File: src/rtl/rf_pkg.sv
// Shared constants and the write-port selection helper for the multi-port register file.
// sel_wr works on fixed maximum widths; callers zero-extend their narrower buses.
package rf_pkg;

    localparam int DEF_XLEN = 32;
    localparam int DEF_NREG = 32;
    localparam int DEF_AW   = $clog2(DEF_NREG);

    localparam int MAX_NWR = 4;
    localparam int MAX_AW  = 8;

    localparam logic [MAX_AW-1:0] REG_ZERO = '0;

    typedef struct packed {
        logic       hit;
        logic [1:0] port;
    } wr_sel_t;

    // Highest-indexed enabled write port targeting addr wins; x0 never matches.
    function automatic wr_sel_t sel_wr(input logic [MAX_AW-1:0]         addr,
                                       input logic [MAX_NWR-1:0]        wr_en,
                                       input logic [MAX_NWR*MAX_AW-1:0] wr_addr);
        wr_sel_t sel;
        sel = '0;
        for (int j = 0; j < MAX_NWR; j++) begin
            if (addr != REG_ZERO && wr_en[j] && wr_addr[j*MAX_AW +: MAX_AW] == addr) begin
                sel.hit  = 1'b1;
                sel.port = 2'(j);
            end
        end
        return sel;
    endfunction

endpackage

File: src/rtl/rf_scoreboard.sv
// Busy-bit scoreboard: one pending-producer flag per register, set on issue, cleared on writeback.
// A same-cycle issue and writeback to one register leaves it busy for the new producer.
module rf_scoreboard
    import rf_pkg::*;
#(
    parameter int NREG   = DEF_NREG,
    parameter int NRD    = 2,
    parameter int NWR    = 1,
    parameter int BYPASS = 1,
    localparam int AW    = $clog2(NREG)
) (
    input  logic              clk,
    input  logic              rst,
    input  logic [NWR-1:0]    wr_en,
    input  logic [NWR*AW-1:0] wr_addr,
    input  logic              iss_en,
    input  logic [AW-1:0]     iss_rd,
    input  logic [NRD*AW-1:0] rd_addr,
    input  logic [NRD-1:0]    rd_hit,
    output logic [NRD-1:0]    rd_busy,
    output logic [NREG-1:0]   busy_vec
);

    logic [NREG-1:0] busy;
    logic [NREG-1:0] busy_nxt;

    always_comb begin
        busy_nxt = busy;
        for (int j = 0; j < NWR; j++) begin
            if (wr_en[j] && wr_addr[j*AW +: AW] != '0)
                busy_nxt[wr_addr[j*AW +: AW]] = 1'b0;
        end
        if (iss_en && iss_rd != '0)
            busy_nxt[iss_rd] = 1'b1;
    end

    always_ff @(posedge clk) begin
        if (rst)
            busy <= '0;
        else
            busy <= busy_nxt;
    end

    // A forwarded write already satisfies the reader, so it no longer sees the register as busy.
    always_comb begin
        rd_busy = '0;
        for (int k = 0; k < NRD; k++) begin
            rd_busy[k] = !rst && busy[rd_addr[k*AW +: AW]]
                         && !((BYPASS != 0) && rd_hit[k]);
        end
    end

    assign busy_vec = busy;

endmodule

File: src/rtl/regfile_mp.sv
// Multi-port integer register file with posedge writes, optional same-cycle write-to-read
// forwarding, a hardwired-zero x0 and an integrated busy-bit scoreboard.
module regfile_mp
    import rf_pkg::*;
#(
    parameter int XLEN   = DEF_XLEN,
    parameter int NREG   = DEF_NREG,
    parameter int NRD    = 2,
    parameter int NWR    = 1,
    parameter int BYPASS = 1,
    localparam int AW    = $clog2(NREG)
) (
    input  logic                clk,
    input  logic                rst,
    input  logic [NRD*AW-1:0]   rd_addr,
    output logic [NRD*XLEN-1:0] rd_data,
    output logic [NRD-1:0]      rd_busy,
    input  logic [NWR-1:0]      wr_en,
    input  logic [NWR*AW-1:0]   wr_addr,
    input  logic [NWR*XLEN-1:0] wr_data,
    input  logic                iss_en,
    input  logic [AW-1:0]       iss_rd,
    output logic [NREG-1:0]     busy_vec
);

    logic [XLEN-1:0]           rf [NREG];
    logic [MAX_NWR-1:0]        en_pad;
    logic [MAX_NWR*MAX_AW-1:0] wa_pad;
    logic [NRD-1:0]            rd_hit;

    // Later ports overwrite earlier ones, giving the higher index priority on collisions.
    always_ff @(posedge clk) begin
        if (rst) begin
            for (int i = 0; i < NREG; i++)
                rf[i] <= '0;
        end else begin
            for (int j = 0; j < NWR; j++) begin
                if (wr_en[j] && wr_addr[j*AW +: AW] != '0)
                    rf[wr_addr[j*AW +: AW]] <= wr_data[j*XLEN +: XLEN];
            end
        end
    end

    assign en_pad = MAX_NWR'(wr_en);

    always_comb begin
        wa_pad = '0;
        for (int j = 0; j < NWR; j++)
            wa_pad[j*MAX_AW +: MAX_AW] = MAX_AW'(wr_addr[j*AW +: AW]);
    end

    always_comb begin
        logic [AW-1:0] ra;
        wr_sel_t       sel;
        rd_data = '0;
        rd_hit  = '0;
        for (int k = 0; k < NRD; k++) begin
            ra        = rd_addr[k*AW +: AW];
            sel       = sel_wr(MAX_AW'(ra), en_pad, wa_pad);
            rd_hit[k] = sel.hit && !rst;
            if (ra == '0)
                rd_data[k*XLEN +: XLEN] = '0;
            else if ((BYPASS != 0) && rd_hit[k])
                rd_data[k*XLEN +: XLEN] = wr_data[int'(sel.port)*XLEN +: XLEN];
            else
                rd_data[k*XLEN +: XLEN] = rf[ra];
        end
    end

    rf_scoreboard #(
        .NREG   (NREG),
        .NRD    (NRD),
        .NWR    (NWR),
        .BYPASS (BYPASS)
    ) u_scoreboard (
        .clk      (clk),
        .rst      (rst),
        .wr_en    (wr_en),
        .wr_addr  (wr_addr),
        .iss_en   (iss_en),
        .iss_rd   (iss_rd),
        .rd_addr  (rd_addr),
        .rd_hit   (rd_hit),
        .rd_busy  (rd_busy),
        .busy_vec (busy_vec)
    );

endmodule

File: config.mk
export PLATFORM = ihp-sg13g2
export DESIGN_NAME = regfile_mp
export DESIGN_NICKNAME = d
export VERILOG_FILES = /design/src/rtl/rf_pkg.sv /design/src/rtl/rf_scoreboard.sv /design/src/rtl/regfile_mp.sv
export SDC_FILE = /design/constraint.sdc
export NUM_CORES = 2
export LEC_CHECK = 0
export BUFFER_PORTS_ARGS = -buffer_cell sg13g2_buf_4
export CORE_ASPECT_RATIO = 1.25
export CORE_MARGIN = 22
export CORE_UTILIZATION = 50
export CTS_CLUSTER_DIAMETER = 100
export DETAILED_ROUTE_END_ITERATION = 8
export GPL_TIMING_DRIVEN = 0
export PLACE_DENSITY_LB_ADDON = 0.12
export SYNTH_ARGS = -nofsm -noshare
export SYNTH_HDL_FRONTEND = slang
export SYNTH_SLANG_ARGS = --single-unit
File: constraint.sdc
create_clock -name clk -period 2.65 [get_ports clk]
set_clock_uncertainty 0.15 [all_clocks]
set_input_delay 0.3975 -clock clk [delete_from_list [all_inputs] [get_ports clk]]
set_output_delay 0.3975 -clock clk [all_outputs]
set_load 0.02 [all_outputs]
File: ihp-sg13g2_excerpts/config.mk
# Some lines of ihp-sg13g2/config.mk
# A value set with ?= is a default, which the design's own settings replace.
export DONT_USE_CELLS += \
sg13g2_lgcp_1 \
sg13g2_sighold \
sg13g2_slgcp_1 \
sg13g2_dfrbp_2
export IO_PLACER_V ?= Metal2
export IO_PLACER_H ?= Metal3
export CORE_MARGIN ?= 17.5
export PLACE_DENSITY ?= 0.65
export MIN_ROUTING_LAYER    ?= Metal2
export MAX_ROUTING_LAYER    ?= Metal5
File: ihp-sg13g2_excerpts/tech.lef
# Some lines of ihp-sg13g2/lef/sg13g2_tech.lef
LAYER Metal1
  TYPE ROUTING ;
  DIRECTION HORIZONTAL ;
  PITCH 0.42 ;
  WIDTH 0.16 ;
END Metal1
LAYER Metal2
  TYPE ROUTING ;
  DIRECTION VERTICAL ;
  PITCH 0.48 ;
  WIDTH 0.20 ;
END Metal2
LAYER Metal3
  TYPE ROUTING ;
  DIRECTION HORIZONTAL ;
  PITCH 0.42 ;
  WIDTH 0.20 ;
END Metal3
LAYER Metal4
  TYPE ROUTING ;
  DIRECTION VERTICAL ;
  PITCH 0.48 ;
  WIDTH 0.20 ;
END Metal4
LAYER Metal5
  TYPE ROUTING ;
  DIRECTION HORIZONTAL ;
  PITCH 0.42 ;
  WIDTH 0.20 ;
END Metal5
# Some lines of ihp-sg13g2/lef/sg13g2_stdcell.lef
SITE CoreSite
  CLASS CORE ;
  SIZE 0.48 BY 3.78 ;
END CoreSite
File: ihp-sg13g2_excerpts/setRC.tcl
# Some lines of ihp-sg13g2/setRC.tcl
# Resistance in kohm and capacitance in pF, per um of wire. Final timing uses extracted values instead.
set_layer_rc -layer Metal2 -resistance 2.53519E-03 -capacitance 1.69121E-04
set_layer_rc -layer Metal3 -resistance 1.54329E-03 -capacitance 1.82832E-04
set_layer_rc -layer Metal4 -resistance 6.31424E-04 -capacitance 1.66454E-04
set_layer_rc -layer Metal5 -resistance 6.84051E-04 -capacitance 8.57431E-05
set_wire_rc -signal -resistance 2.07259E-03 -capacitance 1.73072E-04
set_wire_rc -clock -resistance 2.48603E-03 -capacitance 1.44812E-04
File: ihp-sg13g2_excerpts/cells.lib
/* Parts of the Liberty data used for synthesis and timing (excerpt, values as in the source). It
   holds, for a selection of cell families, the type with the most total area after synthesis. It
   also covers part of the worst setup path after layout. Some of that path's arcs have their delay
   table, in full. Of an arc's conditions, only those that set its delay on the path are kept.
   Everything else is left out. */
/* ihp-sg13g2/lib/sg13g2_stdcell_typ_1p20V_25C.lib */
library (sg13g2_stdcell_typ_1p20V_25C) {
  delay_model : table_lookup;
  capacitive_load_unit (1,pf);
  leakage_power_unit : "1pW";
  time_unit : "1ns";
  voltage_unit : "1V";
  nom_temperature : 25;
  nom_voltage : 1.2;
  operating_conditions (sg13g2_stdcell_typ_1p20V_25C) {
    process : 1;
    temperature : 25;
    voltage : 1.2;
  }
  lu_table_template (TIMING_DELAY_7x7ds1) {
    variable_1 : input_net_transition;
    variable_2 : total_output_net_capacitance;
  }
  cell (sg13g2_a22oi_1) {
    area : 10.8486;
    cell_leakage_power : 138.865;
    pin (Y) {
      direction : "output";
      function : "!((A1*A2)+(B1*B2))";
      timing () {
        related_pin : "B2";
        timing_sense : negative_unate;
        timing_type : combinational;
        when : "(A1 * !A2)";
        cell_rise (TIMING_DELAY_7x7ds1) {
          index_1 ("0.0186, 0.0966, 0.174, 0.3294, 0.6408, 1.263, 2.5074");
          index_2 ("0.001, 0.0234, 0.039, 0.0648, 0.108, 0.18, 0.3");
          values ( \
            "0.0488768, 0.181292, 0.271338, 0.41983, 0.66821, 1.08206, 1.77091", \
            "0.0767183, 0.216653, 0.307048, 0.455959, 0.704842, 1.11851, 1.80894", \
            "0.0944001, 0.250369, 0.341671, 0.49049, 0.739276, 1.15394, 1.84245", \
            "0.118289, 0.310258, 0.410019, 0.563008, 0.81227, 1.22599, 1.91567", \
            "0.150558, 0.4019, 0.523683, 0.69707, 0.958837, 1.37604, 2.06512", \
            "0.191179, 0.527392, 0.684325, 0.902302, 1.20882, 1.66016, 2.35871", \
            "0.240286, 0.68933, 0.902984, 1.18863, 1.58235, 2.12844, 2.91052" \
          );
        }
      }
    }
    pin (A1) {
      direction : "input";
      capacitance : 0.00310361;
      rise_capacitance : 0.00308057;
      fall_capacitance : 0.00312665;
    }
    pin (A2) {
      direction : "input";
      capacitance : 0.00309569;
      rise_capacitance : 0.00314706;
      fall_capacitance : 0.00304433;
    }
    pin (B1) {
      direction : "input";
      capacitance : 0.00303787;
      rise_capacitance : 0.00317505;
      fall_capacitance : 0.0029007;
    }
    pin (B2) {
      direction : "input";
      capacitance : 0.00301539;
      rise_capacitance : 0.00307879;
      fall_capacitance : 0.002952;
    }
  }
  cell (sg13g2_buf_4) {
    area : 14.5152;
    pin (X) {
      direction : "output";
      function : "A";
      timing () {
        related_pin : "A";
        timing_sense : positive_unate;
        timing_type : combinational;
        cell_fall (TIMING_DELAY_7x7ds1) {
          index_1 ("0.0186, 0.0966, 0.174, 0.3294, 0.6408, 1.263, 2.5074");
          index_2 ("0.001, 0.0936, 0.156, 0.2592, 0.432, 0.72, 1.2");
          values ( \
            "0.0624446, 0.126646, 0.162059, 0.219971, 0.3164, 0.47678, 0.744084", \
            "0.0998451, 0.165055, 0.200625, 0.258456, 0.354944, 0.515315, 0.782426", \
            "0.124525, 0.191821, 0.227359, 0.285247, 0.381483, 0.541902, 0.809068", \
            "0.159644, 0.231784, 0.267445, 0.325087, 0.421314, 0.581694, 0.848629", \
            "0.206049, 0.287523, 0.324136, 0.381138, 0.476863, 0.636349, 0.903047", \
            "0.260422, 0.356317, 0.393672, 0.451581, 0.546171, 0.704788, 0.970741", \
            "0.316414, 0.433542, 0.476436, 0.536923, 0.632485, 0.792146, 1.05667" \
          );
        }
      }
    }
    pin (A) {
      direction : "input";
      capacitance : 0.00370215;
      rise_capacitance : 0.0038592;
      fall_capacitance : 0.00354511;
    }
  }
  cell (sg13g2_dfrbpq_1) {
    area : 48.9888;
    cell_leakage_power : 510.516;
    pin (Q) {
      direction : "output";
      function : "IQ";
    }
    pin (CLK) {
      direction : "input";
      capacitance : 0.00276968;
      rise_capacitance : 0.00296935;
      fall_capacitance : 0.00253673;
    }
    pin (D) {
      direction : "input";
      capacitance : 0.00141962;
      rise_capacitance : 0.00140953;
      fall_capacitance : 0.00142972;
    }
    pin (RESET_B) {
      direction : "input";
      capacitance : 0.00508666;
      rise_capacitance : 0.00509659;
      fall_capacitance : 0.00507838;
    }
    ff (IQ,IQN) {
      clear : "RESET_B'";
      clocked_on : "CLK";
      next_state : "D";
    }
  }
  cell (sg13g2_mux2_1) {
    area : 18.144;
    pin (X) {
      direction : "output";
      function : "(!S*A0)+(S*A1)";
      timing () {
        related_pin : "S";
        timing_sense : negative_unate;
        timing_type : combinational;
        when : "(A0 * !A1)";
        cell_fall (TIMING_DELAY_7x7ds1) {
          index_1 ("0.0186, 0.0966, 0.174, 0.3294, 0.6408, 1.263, 2.5074");
          index_2 ("0.001, 0.0234, 0.039, 0.0648, 0.108, 0.18, 0.3");
          values ( \
            "0.138607, 0.204684, 0.240811, 0.299048, 0.395457, 0.555442, 0.821987", \
            "0.171992, 0.237997, 0.274246, 0.332492, 0.428918, 0.58914, 0.855724", \
            "0.193266, 0.259153, 0.295551, 0.353757, 0.450214, 0.610351, 0.876965", \
            "0.223782, 0.289763, 0.326061, 0.384371, 0.480781, 0.640974, 0.90745", \
            "0.268417, 0.334422, 0.370815, 0.429111, 0.525507, 0.685743, 0.952196", \
            "0.330238, 0.396961, 0.433315, 0.491585, 0.588106, 0.748273, 1.01484", \
            "0.412935, 0.481315, 0.517845, 0.576458, 0.672935, 0.833431, 1.0999" \
          );
        }
      }
    }
    pin (A0) {
      direction : "input";
      capacitance : 0.00278055;
      rise_capacitance : 0.00282301;
      fall_capacitance : 0.00273808;
    }
    pin (A1) {
      direction : "input";
      capacitance : 0.00288461;
      rise_capacitance : 0.0029269;
      fall_capacitance : 0.00284232;
    }
    pin (S) {
      direction : "input";
      capacitance : 0.00505031;
      rise_capacitance : 0.00509659;
      fall_capacitance : 0.00500403;
    }
  }
  cell (sg13g2_mux4_1) {
    area : 38.1024;
    cell_leakage_power : 464.975;
    pin (X) {
      direction : "output";
      function : "(A0*(!S0*!S1))+(A1*(S0*!S1))+(A2*(!S0*S1))+(A3*(S0*S1))";
    }
    pin (A0) {
      direction : "input";
      capacitance : 0.0027824;
      rise_capacitance : 0.00282588;
      fall_capacitance : 0.00273892;
    }
    pin (A1) {
      direction : "input";
      capacitance : 0.00275974;
      rise_capacitance : 0.00280055;
      fall_capacitance : 0.00271894;
    }
    pin (A2) {
      direction : "input";
      capacitance : 0.00278105;
      rise_capacitance : 0.0028228;
      fall_capacitance : 0.0027393;
    }
    pin (A3) {
      direction : "input";
      capacitance : 0.00284281;
      rise_capacitance : 0.00288339;
      fall_capacitance : 0.00280222;
    }
    pin (S0) {
      direction : "input";
      capacitance : 0.00824878;
      rise_capacitance : 0.00983066;
      fall_capacitance : 0.0066669;
    }
    pin (S1) {
      direction : "input";
      capacitance : 0.00501805;
      rise_capacitance : 0.0050733;
      fall_capacitance : 0.0049628;
    }
  }
}
=== Cells and area after synthesis, for the excerpt's cell types ===
{| class="wikitable"
|+ Cells by type
! cell type !! count !! area (um^2)
|-
| dfrbpq_1 || 1023 || 50115.5
|-
| mux4_1 || 441 || 16803.2
|-
| a22oi_1 || 1024 || 11109.0
|-
| buf_4 || 244 || 3541.7
|-
| mux2_1 || 186 || 3374.8
|-
| other types (34) || 2373 || 20263.2
|-
| total || 5291 || 105207.4
|}

=== Worst setup path after layout, arc by arc ===
Loads are pin plus wire capacitance. Wire resistance can move a delay away from a plain table lookup.

* Path kind: input -> output
* Input arrival: 0.3975 ns

{| class="wikitable"
|+ Arc by arc
! cell type !! arc !! edges !! input wire delay (ns) !! input slew (ns) !! fanout !! load capacitance (pF) !! cell delay (ns) !! output arrival (ns)
|-
| buf_16 || A -> X || rise -> rise || 0.0004 || 0.0007 || 7 || 0.0928 || 0.0639 || 0.4617
|-
| buf_16 || A -> X || rise -> rise || 0.0039 || 0.0354 || 6 || 0.0542 || 0.0745 || 0.5401
|-
| buf_2 || A -> X || rise -> rise || 0.0006 || 0.0274 || 3 || 0.0938 || 0.1919 || 0.7326
|-
| buf_8 || A -> X || rise -> rise || 0.0045 || 0.1969 || 8 || 0.1578 || 0.1802 || 0.9173
|-
| mux2_1 || S -> X || rise -> fall || 0.0005 || 0.0962 || 1 || 0.0048 || 0.1829 || 1.1007
|-
| a22oi_1 || B2 -> Y || fall -> rise || 0.0000 || 0.0400 || 1 || 0.0166 || 0.1501 || 1.2508
|-
| a21oi_2 || A2 -> Y || rise -> fall || 0.0003 || 0.1719 || 1 || 0.0078 || 0.1039 || 1.3551
|-
| a221oi_1 || C1 -> Y || fall -> rise || 0.0001 || 0.0585 || 1 || 0.0315 || 0.3033 || 1.6585
|-
| a221oi_1 || B2 -> Y || rise -> fall || 0.0012 || 0.4433 || 1 || 0.0426 || 0.3960 || 2.0557
|-
| buf_4 || A -> X || fall -> fall || 0.0027 || 0.3115 || 1 || 0.0252 || 0.1741 || 2.2324
|}

* Arrival time: 2.2330 ns
* Data required time: 2.1025 ns
* Path slack: -0.1305 ns

==> impl_metrics.tcl <==
set metrics [dict create \
    start_kind "input pin" \
    status "finished with violations" \
    synth.distinct_cells 39 \
    synthCells 5291 \
    finalWirelength_um 423000 \
    maxCapViolCount 0 \
    path_cells "buf_16, buf_16, buf_2, buf_8, mux2_1, a22oi_1, a21oi_2, a221oi_1, a221oi_1, buf_4" \
    tns_ns -0.689 \
    arrival_ns 2.23 \
    grt_start_max_net_pins 17 \
    grt_setup_unrepaired "yes" \
    path_max_fanout 8 \
    start_util_pct 50.3 \
    cts.path.max_buffers 4 \
    nets 7352 \
    final_max_slew_viol_count 0 \
    worstMarginPinSlew_ns 0.610 \
    clk_latency_ns 0.42 \
    end_kind "primary output" \
    antenna_cells 0 \
    final_cell_mix "1025 x inv_1, 1024 x a22oi_1, 1023 x dfrbpq_1, 1023 x tiehi, 587 x buf_1" \
    r2r-start "rf[27][6]" \
    crit_required_ns 2.10 \
    min_from "wr_data[23]" \
    dieWidth_um 454 \
    power.density_nw_per_um2 300 \
    n_fill_cell 9799 \
    areaGrowthSynthToFinish_pct 28.2 \
    critPathKind "input pin to primary output" \
    hold_violations 0 \
    num_rows 135 \
    die_h_um 557 \
    overflow 0 \
    nWellTaps 0 \
    portBuffers 101 \
    grt_antenna_before_repair 1 \
    wl_per_cell_um 58.0 \
    root_buffer "buf_16" \
    maxSlewHeadroom_pct 75.7 \
    cts_tree "done" \
    gp_congestion 0.653 \
    drv_fanout 1 \
    dieArea_um2 253000 \
    io_pins 154 \
    startpoint "rd_addr[6]" \
    failed_checks "fanout limit, setup timing" \
    rrSetupSlack_ns 1.99 \
    avgSynthCellArea_um2 19.9 \
    clock-sinks 1023 \
    place_hpwl_um 341000 \
    multi_input_area_um2 40900 \
    syn_area_um2 105000 \
    grt_pass1_wl_um 542000 \
    drcViolationCount 0 \
    max_freq_mhz 360 \
    viasPerCell 7.67 \
    yosysSeqAreaShare_pct 47.6 \
    first_iter_violations 7909 \
    regArea_um2 50100 \
    ys.flop_type "dfrbpq_1" \
    ir_drop_uv 12200 \
    setup_violations 15 \
    ys_ff_latch 1023 \
    coreArea_um2 209000 \
    via_count 55900 \
    ys_warn_count 1 \
    layout_commonest_cell "inv_1" \
    min_path_type "input pin to flip-flop" \
    clk_pin_slew_ns 0.03 \
    dr.pass1.iters 5 \
    min_period_ns 2.78 \
    drive_above_1_share_pct 15.6 \
    pre_cts_ws_ns -2.01 \
    grt_pass1_vias 50400 \
    cpPeakStageDelay_ns 0.40 \
    worst_slack_ns -0.130 \
    leakagePower_nw 5720 \
    finalCritPeriodShare_pct 105 \
    grt_usage_pct 20.8 \
    cpMaxStageDelayCell "a221oi_1" \
    cts_made_buffers 177 \
    postRouteAntennaNets 0 \
    htree_levels 5 \
]
==> flip-flops by register name (all words and copies together), names as in the netlist <==
register               flops
u_scoreboard.busy_vec     31
rf                       992
==> layout make-up <==
class | instances | area share (%)
Buffer | 661 | 8.47
Sequential cell | 1023 | 37.1
Clock inverter | 1 | 0.00403
Inverter | 1027 | 4.16
Tie cell | 1024 | 5.51
Clock buffer | 177 | 5.95
Multi-Input combinational cell | 2572 | 30.3
Timing Repair Buffer | 810 | 8.47
==> metal layers <==
layer / wire length (µm) / global-route usage (%) / share of wire [%]
Metal2: 170000 / 46.6 / 40
Metal3: 166000 / 29.5 / 39
Metal5: 4390 / 0.338 / 1.0
Metal4: 82900 / 9.54 / 20
==> repair_timing <==
item | CTS | global route
hold buffers | 2 | 0
setup buffers | 142 | 71
pin swaps | 81 | 83
gates resized for setup | 765 | 152
endpoints found under the setup margin | 66 | 49
endpoints found under the hold margin | 2 | 0
==> worst max-delay path: cells and delay by family <==
family          cells  cell delay, ns
buf+inv             5            0.67
compound gates      4            0.95
mux                 1            0.18
==> Yosys cell counts, types with 4 or more instances <==
| cell | count | area [µm²] |
|---|---|---|
| inv_1 | 1025 | 5580 |
| a22oi_1 | 1024 | 11100 |
| dfrbpq_1 | 1023 | 50100 |
| mux4_1 | 441 | 16800 |
| buf_4 | 244 | 3540 |
| mux2_1 | 186 | 3370 |
| buf_1 | 165 | 1200 |
| nor2_1 | 157 | 1140 |
| a221oi_1 | 149 | 2160 |
| buf_2 | 134 | 1220 |
| buf_8 | 122 | 2880 |
| o21ai_1 | 91 | 826 |
| nand2_1 | 83 | 602 |
| nor3_1 | 77 | 699 |
| a21oi_1 | 58 | 526 |
| nand2b_1 | 50 | 454 |
| nor2b_1 | 46 | 417 |
| or3_1 | 42 | 533 |
| nor4_1 | 31 | 337 |
| nand3_1 | 29 | 263 |
| and2_1 | 26 | 236 |
| and3_1 | 19 | 241 |
| nand4_1 | 14 | 152 |
| or4_1 | 10 | 145 |
| xnor2_1 | 9 | 131 |
| nand3b_1 | 5 | 63.5 |
| nor3_2 | 5 | 81.6 |
| or2_1 | 4 | 36.3 |
==> per-stage QoR <==
step	instance area (µm²)	instances	utilization, %	power (W)	hold WS [ns]
3_5_place_dp	118000	6918	56.3	0.0249	0.161
6_report	135000	7295	64.5	0.0405	0.106
2_1_floorplan	113000	6313	-	0.0233	0.151
3_3_place_gp	114000	6414	54.6	0.0245	0.157
5_1_grt	135000	7295	64.5	0.0409	0.0243
4_1_cts	133000	7236	63.7	0.0400	0.00137
==> power breakdown <==
| group | internal [W] | switching (W) | total, W |
|---|---|---|---|
| combinational | 0.00196 | 0.00246 | 0.00442 |
| sequential | 0.0211 | 0.0000609 | 0.0211 |
| clock | 0.00973 | 0.00521 | 0.0149 |
| total | 0.0328 | 0.00773 | 0.0405 |
==> kinds of logic after synthesis <==
group / share of synthesized area, %
XOR/XNOR: 0.152
AO/OA/AOI/OAI: 13.9
other: 0.0138
multiplexers: 19.2
buffers and inverters: 13.8
AND/OR/NAND/NOR: 5.30
flip-flops: 47.6
==> final timing paths <==
check	end	cells after the start
max	rd_data[63]	10
min	rf[5][23]	3
max reg2reg	rf[27][6]	2
min reg2reg	u_scoreboard.busy_vec[9]	2
Power figures use the tool's default switching activity.
